## config.mk

```make
export PLATFORM = asap7
export DESIGN_NAME = spi_rx_fifo
export DESIGN_NICKNAME = d
export VERILOG_FILES = /design/src/rtl/spi_rx_fifo_pkg.sv /design/src/rtl/spi_rx_fifo_mem.sv /design/src/rtl/spi_rx_fifo.sv
export SDC_FILE = /design/constraint.sdc
export NUM_CORES = 1
export LEC_CHECK = 0
export BUFFER_PORTS_ARGS = -buffer_cell BUFx4_ASAP7_75t_R
export CAP_MARGIN = 20
export CORE_UTILIZATION = 65
export CORNER = TC
export CTS_CLUSTER_SIZE = 16
export DETAILED_ROUTE_END_ITERATION = 8
export HOLD_SLACK_MARGIN = 12.0
export PLACE_DENSITY = 0.85
export SLEW_MARGIN = 40
export SYNTH_ARGS = -nofsm -noshare
export SYNTH_HDL_FRONTEND = slang
export SYNTH_SLANG_ARGS = --single-unit
```

## constraint.sdc

```tcl
# times in ps, capacitances in fF
create_clock -name clk -period 600 [get_ports clk]
set_input_delay 0 -clock clk [delete_from_list [all_inputs] [get_ports clk]]
set_output_delay 0 -clock clk [all_outputs]
set_load 2 [all_outputs]
```

## src/rtl/spi_rx_fifo_pkg.sv

```systemverilog
// -----------------------------------------------------------------------------
// spi_rx_fifo_pkg
//  Shared constants for the SPI-receive -> MIDI-UART byte path:
//  - default word width and FIFO depth
//  - width and saturation value of the optional drop counter
//    (used when SPI_RX_FIFO_DROP_CNT_EN is defined)
// -----------------------------------------------------------------------------
package spi_rx_fifo_pkg;

    localparam int DEF_DATA_WIDTH = 8;
    localparam int DEF_DEPTH_LOG2 = 4;

    localparam int                    DROP_CNT_W   = 8;
    localparam logic [DROP_CNT_W-1:0] DROP_CNT_MAX = '1;

endpackage : spi_rx_fifo_pkg

```

## src/rtl/spi_rx_fifo_mem.sv

```systemverilog
// -----------------------------------------------------------------------------
// spi_rx_fifo_mem
//  Register-array storage for spi_rx_fifo. One synchronous write port and one
//  asynchronous (combinational) read port. The array is not reset.
//  Ports:
//    clk    in   system clock
//    we     in   write enable
//    waddr  in   write address
//    wdata  in   write data
//    raddr  in   read address
//    rdata  out  mem[raddr], combinational
// -----------------------------------------------------------------------------
module spi_rx_fifo_mem #(
    parameter int DATA_WIDTH = 8,
    parameter int DEPTH_LOG2 = 4
) (
    input  logic                  clk,
    input  logic                  we,
    input  logic [DEPTH_LOG2-1:0] waddr,
    input  logic [DATA_WIDTH-1:0] wdata,
    input  logic [DEPTH_LOG2-1:0] raddr,
    output logic [DATA_WIDTH-1:0] rdata
);

    localparam int DEPTH = 1 << DEPTH_LOG2;

    logic [DATA_WIDTH-1:0] mem [DEPTH];

    always_ff @(posedge clk) begin
        if (we) begin
            mem[waddr] <= wdata;
        end
    end

    assign rdata = mem[raddr];

endmodule : spi_rx_fifo_mem

```

## src/rtl/spi_rx_fifo.sv

```systemverilog
// -----------------------------------------------------------------------------
// spi_rx_fifo
//  Byte FIFO between the SPI slave receiver and the MIDI UART transmitter.
//  Each wr_stb pulse stores one frame; the consumer drains with a show-ahead
//  valid/ready handshake. Writes arriving while full (and not coinciding with
//  a read) are dropped and flagged in the sticky overflow bit.
//  Build option: define SPI_RX_FIFO_DROP_CNT_EN to add the saturating
//  drop_cnt output.
//  Ports:
//    clk       in   system clock, rising edge
//    rst_n     in   asynchronous active-low reset
//    wr_data   in   frame from SPI receiver, valid with wr_stb
//    wr_stb    in   one-clk write strobe
//    rd_data   out  head-of-FIFO word (valid when rd_valid)
//    rd_valid  out  FIFO non-empty
//    rd_ready  in   consumer takes head word this cycle
//    count     out  stored words, 0..2**DEPTH_LOG2
//    full      out  count == depth
//    overflow  out  sticky lost-byte flag
//    ovf_clr   in   one-clk pulse clearing overflow (and drop_cnt)
//    drop_cnt  out  [optional] saturating count of dropped writes
// -----------------------------------------------------------------------------
module spi_rx_fifo
    import spi_rx_fifo_pkg::*;
#(
    parameter int DATA_WIDTH = DEF_DATA_WIDTH,
    parameter int DEPTH_LOG2 = DEF_DEPTH_LOG2
) (
    input  logic                  clk,
    input  logic                  rst_n,
    input  logic [DATA_WIDTH-1:0] wr_data,
    input  logic                  wr_stb,
    output logic [DATA_WIDTH-1:0] rd_data,
    output logic                  rd_valid,
    input  logic                  rd_ready,
    output logic [DEPTH_LOG2:0]   count,
    output logic                  full,
    output logic                  overflow,
    input  logic                  ovf_clr
`ifdef SPI_RX_FIFO_DROP_CNT_EN
    ,
    output logic [DROP_CNT_W-1:0] drop_cnt
`endif
);

    localparam int                    DEPTH     = 1 << DEPTH_LOG2;
    localparam logic [DEPTH_LOG2:0]   DEPTH_CNT = (DEPTH_LOG2 + 1)'(DEPTH);
    localparam logic [DEPTH_LOG2:0]   CNT_ONE   = (DEPTH_LOG2 + 1)'(1);
    localparam logic [DEPTH_LOG2-1:0] PTR_ONE   = DEPTH_LOG2'(1);

    logic [DEPTH_LOG2-1:0] wr_ptr;
    logic [DEPTH_LOG2-1:0] rd_ptr;
    logic [DEPTH_LOG2:0]   count_q;
    logic                  rd_fire;
    logic                  wr_fire;
    logic                  wr_drop;

    // Flags come straight from the count register, so they never glitch on
    // same-cycle read/write activity.
    assign rd_valid = (count_q != '0);
    assign full     = (count_q == DEPTH_CNT);
    assign count    = count_q;

    // A read in the same cycle frees a slot, so a full FIFO still accepts.
    assign rd_fire = rd_valid & rd_ready;
    assign wr_fire = wr_stb & (~full | rd_fire);
    assign wr_drop = wr_stb & ~wr_fire;

    spi_rx_fifo_mem #(
        .DATA_WIDTH (DATA_WIDTH),
        .DEPTH_LOG2 (DEPTH_LOG2)
    ) u_mem (
        .clk   (clk),
        .we    (wr_fire),
        .waddr (wr_ptr),
        .wdata (wr_data),
        .raddr (rd_ptr),
        .rdata (rd_data)
    );

    always_ff @(posedge clk or negedge rst_n) begin
        if (!rst_n) begin
            wr_ptr   <= '0;
            rd_ptr   <= '0;
            count_q  <= '0;
            overflow <= 1'b0;
        end else begin
            if (wr_fire) begin
                wr_ptr <= wr_ptr + PTR_ONE;
            end
            if (rd_fire) begin
                rd_ptr <= rd_ptr + PTR_ONE;
            end
            case ({wr_fire, rd_fire})
                2'b10:   count_q <= count_q + CNT_ONE;
                2'b01:   count_q <= count_q - CNT_ONE;
                default: ;
            endcase
            // A new drop outranks a coincident clear.
            if (wr_drop) begin
                overflow <= 1'b1;
            end else if (ovf_clr) begin
                overflow <= 1'b0;
            end
        end
    end

`ifdef SPI_RX_FIFO_DROP_CNT_EN
    function automatic logic [DROP_CNT_W-1:0] sat_inc(input logic [DROP_CNT_W-1:0] v);
        return (v == DROP_CNT_MAX) ? v : v + DROP_CNT_W'(1);
    endfunction

    // A clear coinciding with a drop leaves that one drop counted.
    always_ff @(posedge clk or negedge rst_n) begin
        if (!rst_n) begin
            drop_cnt <= '0;
        end else if (ovf_clr) begin
            drop_cnt <= wr_drop ? DROP_CNT_W'(1) : '0;
        end else if (wr_drop) begin
            drop_cnt <= sat_inc(drop_cnt);
        end
    end
`endif

endmodule : spi_rx_fifo

```

# Word level (Yosys, flattened, before mapping)
# Memory sizes are Yosys's and may differ from the RTL's.
# Index checks and enable logic that the tools add are counted.
[totals]
ff_bits = 14
latchBits = 0
ramBits = 128
romBits = 0
input_bits = 13
output_inout_bits = 16
word_cells = 26
mem_count = 1
[mem_list]
columns = ["memory", "words", "word_bits", "rd", "rd_ports_with_merged_regs", "wr", "line_no", "text"]
rows = [
  ["u_mem.mem", 16, 8, 1, 0, 1, "spi_rx_fifo_mem.sv:27", "logic [DATA_WIDTH-1:0] mem [DEPTH];"],
]
[op_classes]
n_addsub = 4
n_mul = 0
div = 0
n_lt_le_gt_ge = 0
eq_ne = 3
shifts = 0
mux = 5
bitwise_logic = 6
n_reduce_logical = 3
[op_table]
columns = ["op", "n"]
rows = [
  ["$pmux 5 s2", 1],
  ["$add 4x1->4 const B", 2],
  ["$add 5x1->5 const B", 1],
  ["$eq 5x5->1 const B", 1],
  ["$reduce_bool 5->1", 1],
  ["$sub 5x1->5 const B", 1],
  ["$mux 1", 4],
  ["$reduce_bool 2->1", 2],
  ["$and 1x1->1", 3],
  ["$eq 2x1->1 const B", 1],
  ["$eq 2x2->1 const B", 1],
  ["$not 1->1", 2],
  ["$or 1x1->1", 1],
]

# Longest topological paths before layout
# Gate-level depths: netlist of the first run.
[logic_depth]
ltp_word = 7
depth_mapped = 11
ltp_nobuf = 10

# Hierarchy
# A second synthesis of the first run with hierarchy kept.
[hier_totals]
cells_unflattened = 786
hier_area_um2 = 103.620
[by_module_without_submodules]
columns = ["mod", "instances", "cells_per_inst", "area_per_inst_um2", "seq_area_each_um2"]
rows = [
  ["spi_rx_fifo_mem", 1, 694, 90.454, 37.325],
  ["spi_rx_fifo", 1, 92, 13.166, 5.307],
]

# Worst setup path before layout of the first run
# No wires, ideal clock.
[synth_path]
path_kind = "register to register"
from = "register count_q[4], in the netlist count[4]"
to = "register count_q[3], in the netlist count[3]"
setup_time_ps = 18.9
arrival_time_ps = 364.7
t_required_ps = 581.1
path_slack_ps = 216.4
path_stages_with_launch = 11
path_buffers = 0
period_less_slack_ps = 383.6
path_cell_list = "DFFASRHQNx1 -> AND5x1 -> OR3x1 -> INVx1 -> FAx1 -> INVx1 -> FAx1 -> INVx1 -> OR4x2 -> AND4x1 -> XNOR2x2"
[synth_between]
elab_chain_len = 6
elab_cells_between_ends = 10
cone_classes = "eq/ne: 3; mux: 1; bitwise: 4; reduce/logical: 2"
[synth_rtl]
columns = ["element", "line_no", "text"]
rows = [
  ["start: declaration", "spi_rx_fifo.sv:53", "logic [DEPTH_LOG2:0] count_q;"],
  ["start signal: assignment", "spi_rx_fifo.sv:95", "2'b10: count_q <= count_q + CNT_ONE;"],
  ["start signal: assignment", "spi_rx_fifo.sv:96", "2'b01: count_q <= count_q - CNT_ONE;"],
  ["$reduce_bool 5->1 / $eq 5x5->1 (equally long branches)", "spi_rx_fifo.sv:60, spi_rx_fifo.sv:61", ""],
  ["$and 1x1->1 / $not 1->1 (equally long branches)", "spi_rx_fifo.sv:65, spi_rx_fifo.sv:66", ""],
  ["$or 1x1->1", "spi_rx_fifo.sv:66", "assign wr_fire = wr_stb & (~full | rd_fire);"],
  ["$and 1x1->1", "spi_rx_fifo.sv:66", ""],
  ["$eq 2x1->1 / $eq 2x2->1 (equally long branches)", "spi_rx_fifo.sv:94", "case ({wr_fire, rd_fire})"],
  ["$pmux 5 s2 / $reduce_bool 2->1 (equally long branches)", "-", ""],
]
# Parallel ways exist; a longest one is shown, timed or not.
# A chain may end at the register's enable or synchronous reset.

# Final worst setup path of the first run
[layout_path]
from = "register rd_ptr[1]"
to = "output port rd_data[4]"
[layout_between]
elab_chain_len = 1
[layout_rtl]
columns = ["element", "line_no", "text"]
rows = [
  ["start: declaration", "spi_rx_fifo.sv:52", "logic [DEPTH_LOG2-1:0] rd_ptr;"],
  ["start signal: assignment", "spi_rx_fifo.sv:92", "rd_ptr <= rd_ptr + PTR_ONE;"],
  ["$mem_v2 16x8", "-", ""],
  ["end: declaration", "spi_rx_fifo.sv:33", "output logic [DATA_WIDTH-1:0] rd_data,"],
]
# Every way passes these cells.

==> impl_metrics.tcl, run 1 <==
set metrics [dict create \
    n_antenna_cell 0 \
    multiInputGateArea_um2 50.33 \
    yosysTopAreaCell "DFFHQNx1" \
    design_area_um2 111.9 \
    worst_ep_required_time_ps 600 \
    syn_area_um2 103.0 \
    netSwitchingPower_mw 0.5556 \
    firstDrtPassIters 4 \
    p_int_mw 1.162 \
    startpoint "rd_ptr[1]$_DFFE_PN0P_" \
    cts_setup_buffers 0 \
    syn_inst 766 \
    clock_skew_ps 6.972 \
    status "finished clean" \
    root_buffer "BUFx4" \
    crit_path_cell_trace "BUFx3 -> AND2x2 -> OA211x2 -> OR4x1 -> OA21x2 -> BUFx4" \
    placed_area_um2 101.6 \
    cp_slowest_stage_delay_ps 100 \
    maxSlewHeadroom 0.4385 \
    synthToLayoutAreaGrowth_pct 8.650 \
    arrival_ps 447 \
    cp_top_family "flip-flops" \
    io_buffers 28 \
    vias_per_cell 7.449 \
    seq_power_share 0.395 \
    slowest_stage "DFFASRHQNx1" \
    yosys_warnings 1 \
    drv_slew 0 \
    drv_cap 0 \
    start_util 0.6618 \
    worst-path-buf-inv 2 \
    rsz0062_at_grt "no" \
    die_w_um 14.59 \
    grt_pass1_wl_mm 3.087 \
    avgRoutedWirePerCell_um 2.085 \
    finalSetupTns_ps 0 \
    cp-end-kind "primary output" \
    drc 0 \
    yosysSeqAreaShare 0.4140 \
    die_area_um2 212.8 \
    r2r_end "count[3]$_DFFE_PN0P_" \
    worst_slew_pin_slew_ps 179.7 \
    ff_latch_area_um2 42.63 \
    reg2reg_depth 10 \
    grt_max_degree 57 \
    yosys-top-cells-count "DFFHQNx1 (128), AO21x1 (117), NOR2x1 (90)" \
    finalWirelength_mm 1.918 \
    syn_avg_cell_area_um2 0.1344 \
    critPathLaunchType "flop" \
    path_clk_slew_ps 15 \
    r2r_start "count[4]$_DFFE_PN0P_" \
    synth_ff_type "DFFHQNx1" \
    drive_gt1_frac 0.3068 \
    hold_class "in2async" \
    critPathKind "reg2out" \
    finalCritPeriodShare 0.7453 \
    yosys-top-cells-area "DFFHQNx1 (36%), AO21x1 (9.9%), NOR2x1 (7.6%)" \
    drt_iter0_drc 121 \
    fillers 715 \
    vias 6853 \
    postRouteAntennaNets 0 \
    switching_share 0.3235 \
    fp-row-count 46 \
    power.leakage_nw 89.34 \
    reg2reg_slack_ps 176 \
    nets 831 \
    critPathMaxFanout 35 \
    core-area_um2 155.6 \
    synth_top_cell_area_share 0.3625 \
    cts_tree "built" \
    hpwlAfterDp_mm 1.204 \
    place.gp.congestion 0.5648 \
    cts.path.max_buffers 2 \
    peakVddDrop_mv 3.454 \
    clk_latency_ps 86 \
    p_clk_frac 0.187 \
    powerDensity_mw_per_mm2 15350 \
    grt-ovfl-total 0 \
    die_y_um 14.59 \
    synth_most_common_cell "DFFHQNx1" \
    fmax_mhz 2236 \
    ys_async_sr_fraction 0.09859 \
    htree_levels 4 \
    ys_seq_elements 142 \
    grt_pass1_vias 6336 \
    placed_cells 835 \
    cts_buffers 17 \
    grtUsageTotal 0.1144 \
    hold_viol_final 0 \
    stdcell_count 920 \
    synth.distinct_cells 44 \
    layout_min_cycle_time_ps 447.2 \
    pwr-share-comb 0.419 \
    clkSinkCount 142 \
    setup_viol 0 \
    ioPinCount 29 \
]
==> registers in the layout (all words and copies together), names as in the netlist <==
name	count
u_mem.mem	128
count	5
rd_ptr	4
wr_ptr	4
overflow	1
==> worst max path at each step <==
stage,endpoint,slack [ps],depth (start not counted)
2_1_floorplan,count[3]$_DFFE_PN0P_,216,10
3_3_place_gp,count[3]$_DFFE_PN0P_,205,10
3_5_place_dp,count[3]$_DFFE_PN0P_,193,10
4_1_cts,rd_data[4],153,6
5_1_grt,rd_data[4],138,6
6_report,rd_data[4],153,6
==> cells by family after synthesis <==
kind of cell | share of synthesized area
adder cells (fa/ha/maj) | 0.003964
XOR/XNOR | 0.01246
flip-flops | 0.4140
buffers and inverters | 0.09684
other | 0.0004247
AND/OR/NAND/NOR | 0.2483
AO/OA/AOI/OAI | 0.2240
==> per-layer routing <==
layer  vias to the layer above  track usage  routed length [µm]
M1                        2646            -                   -
M2                        3731       0.2619                 696
M3                         426       0.2366                 982
M4                          50      0.03010                 203
M5                           0      0.02767                  35
M6                           0            0                   0
M7                           -            0                   0
==> power groups by stage <==
stage	clock network [mW]	logic [mW]	registers, mW
2_1_floorplan	0	0.651	0.657
3_3_place_gp	0	0.688	0.682
3_5_place_dp	0	0.697	0.686
4_1_cts	0.321	0.715	0.678
5_1_grt	0.331	0.751	0.686
6_report	0.321	0.719	0.678
==> what timing repair did <==
item | 4_1_cts | 5_1_grt
hold buffers | 52 | 0
resized for setup | 0 | 0
hold endpoints to repair | 153 | 0
==> cell type report <==
type                       count  area share
tie                           14    0.005473
tap                           92     0.02398
multi-input combinational    506      0.4498
inverter                      50     0.01994
sequential                   142      0.3810
timing repair buffer          85     0.06411
clock buffer                  27     0.05304
clock inverter                 4    0.002606
==> placed cells by master, fill, tap and decap left out, types with 3 or more instances in the layout <==
cell           n
NAND2x2        5
AND3x1         9
INVx2          3
AO21x2         6
AND5x2         4
OA33x2         3
DFFASRHQNx1   14
XNOR2x2        7
AO22x1        16
OA21x2        26
OA211x2       32
DFFHQNx1     128
INVx3          4
OAI21x1       21
OR3x1         16
OR2x2          4
OR4x1          7
BUFx4         29
BUFx3          3
INVx1         47
BUFx24         3
AND4x1         6
BUFx10        21
BUFx2         52
AND4x2         4
AO21x1       117
AND2x2        37
NOR2x1        90
BUFx4f         3
NAND2x1       77
TIEHIx1       14
==> stage by stage <==
stage / setup slack (ps) / util / hold WS [ps] / power, mW
global route: 138.4 / 0.7191 / 16.47 / 1.769
detailed placement: 192.6 / 0.6530 / 6.546 / 1.383
CTS: 152.6 / 0.7174 / 16.68 / 1.714
finish: 152.8 / 0.7191 / 18.78 / 1.717
global placement: 204.6 / 0.6530 / 6.663 / 1.370
floorplan: 216.4 / - / -21.16 / 1.308
==> worst min-delay path, delay by kind of cell <==
| family | cells | cell delay [ps] |
|---|---|---|
| buf+inv | 7 | 136 |
No activity file was read; power rests on OpenSTA's default activity.
==> run 2, diff against run 1 <==
Settings changed: CORE_UTILIZATION 65 to 56, PLACE_DENSITY 0.85 to 0.78.
Clock period 600 ps to 380 ps, I/O delays scaled along.
==> impl_metrics.tcl, run 2 (synthesis gave the netlist of run 1 again) <==
set metrics [dict create \
    layout_commonest_cell "DFFHQNx1" \
    cts_buffers 17 \
    cp_top_family "simple AND/OR/NAND/NOR gates" \
    core-area_um2 178.6 \
    hpwlAfterDp_mm 1.249 \
    whs_ps 21.05 \
    critPathKind "reg2reg" \
    fillers 879 \
    start_util 0.5766 \
    drv_cap 0 \
    final_cell_mix "DFFHQNx1 (128), AO21x1 (117), NOR2x1 (90), NAND2x1 (77), BUFx2 (58)" \
    peakVddDrop_mv 5.769 \
    drt_iter0_drc 144 \
    ff_latch_area_um2 42.63 \
    cts.path.max_buffers 2 \
    maxSlewHeadroom 0.5169 \
    cp-end-kind "flop" \
    regMostFlops "u_mem.mem" \
    worst_ep_required_time_ps 450 \
    arrival_ps 443 \
    finalCritPeriodShare 0.9817 \
    postRouteAntennaNets 0 \
    power.leakage_nw 92.13 \
    grtUsageTotal 0.09676 \
    place.gp.congestion 0.5726 \
    vias_per_cell 7.128 \
    clock_skew_ps 6.334 \
    fmax_mhz 2681 \
    hold_viol_final 0 \
    die_y_um 15.56 \
    status "finished clean" \
    ioPinCount 29 \
    die_w_um 15.56 \
    die_area_um2 242.1 \
    largest_reg_flops 128 \
    layout_min_cycle_time_ps 373.1 \
    worst_slew_pin_slew_ps 154.6 \
    io_buffers 28 \
    drv_slew 0 \
    path_clk_slew_ps 17 \
    cp_slowest_stage_delay_ps 60 \
    root_buffer "BUFx4" \
    vias 6793 \
    drc 0 \
    critPathLaunchType "flop" \
    slowest_stage "DFFASRHQNx1" \
    cts_tree "built" \
    grt_pass1_wl_mm 3.034 \
    clk_latency_ps 86 \
    nets 857 \
    grt-ovfl-total 0 \
    fp-row-count 49 \
    firstDrtPassIters 4 \
    hold_class "in2async" \
    worst-path-buf-inv 3 \
    grt_pass1_vias 6362 \
    avgRoutedWirePerCell_um 2.000 \
    grt_max_degree 57 \
    critPathMaxFanout 3 \
    htree_levels 4 \
    utilization 0.6381 \
    drive_gt1_frac 0.3298 \
    powerDensity_mw_per_mm2 23740 \
    crit_path_cell_trace "AND5x1 -> OR3x1 -> INVx2 -> FAx1 -> INVx1 -> FAx1 -> INVx1 -> OR4x2 -> AND4x1 -> XNOR2x2" \
    setup_viol 0 \
    clkSinkCount 142 \
    synthToLayoutAreaGrowth_pct 10.67 \
    n_antenna_cell 0 \
    multiInputGateArea_um2 50.33 \
    finalWirelength_mm 1.906 \
    design_power_total_mw 2.705 \
]
-- run 2: metrics by stage --
stage                     setup TNS (ps)  setup WS, ps  instance area, µm²  cells
after CTS                              0        0.1626               113.0    944
after global placement                 0         15.98               103.6    860
after floorplan                        0         1.547               103.6    779
final                                  0         6.943               114.0    953
after detailed placement               0         3.829               103.6    860
after global routing            -0.03650      -0.03650               114.0    953
-- run 2: final timing paths --
kind | startpoint | end | slack [ps] | cells after the start
max reg2reg | count[1]$_DFFE_PN0P_ | count[3]$_DFFE_PN0P_ | 7 | 10
max | count[1]$_DFFE_PN0P_ | count[3]$_DFFE_PN0P_ | 7 | 10
min in group clk | wr_data[1] | u_mem.mem[0][1]$_DFFE_PP_ | 23 | 5
min reg2reg | u_mem.mem[7][5]$_DFFE_PP_ | u_mem.mem[7][5]$_DFFE_PP_ | 52 | 1
min | rst_n | count[4]$_DFFE_PN0P_ | 21 | 7
max in group asynchronous | rst_n | rd_ptr[3]$_DFFE_PN0P_ | 329 | 7
-- run 2: cell type report --
| class | instances | share of cell area |
|---|---|---|
| multi-input cells | 506 | 0.4416 |
| flip-flops and latches | 142 | 0.3741 |
| repair buffers | 111 | 0.08622 |
| clock buffers | 30 | 0.04644 |
| well taps | 98 | 0.02507 |
| inverters | 50 | 0.01996 |
| tie cells | 14 | 0.005373 |
| clock inverters | 2 | 0.001279 |
-- run 2: routing by layer --
metal / vias up / GRT usage / wire length (µm)
M1: 2699 / - / -
M2: 3706 / 0.2122 / 707
M3: 352 / 0.2072 / 1004
M4: 36 / 0.02603 / 161
M5: 0 / 0.02301 / 33
M6: 0 / 0 / 0
M7: - / 0 / 0
-- run 2: worst min-delay path, delay by kind of cell --
| kind | cells | cell delay [ps] |
|---|---|---|
| buffers and inverters | 7 | 139 |
-- run 2: where the power goes --
part / total (mW) / internal (mW) / switching (mW)
Sequential: 1.04 / 0.867 / 0.174
Combinational: 1.22 / 0.680 / 0.536
Clock: 0.448 / 0.280 / 0.168
Total: 2.71 / 1.83 / 0.878
-- run 2: timing repair --
item                       4_1_cts  5_1_grt
pin swaps                        0        3
setup buffers                    0        9
resized for setup                7        7
hold endpoints to repair       153        0
setup endpoints to repair        8        9
hold buffers                    52        0
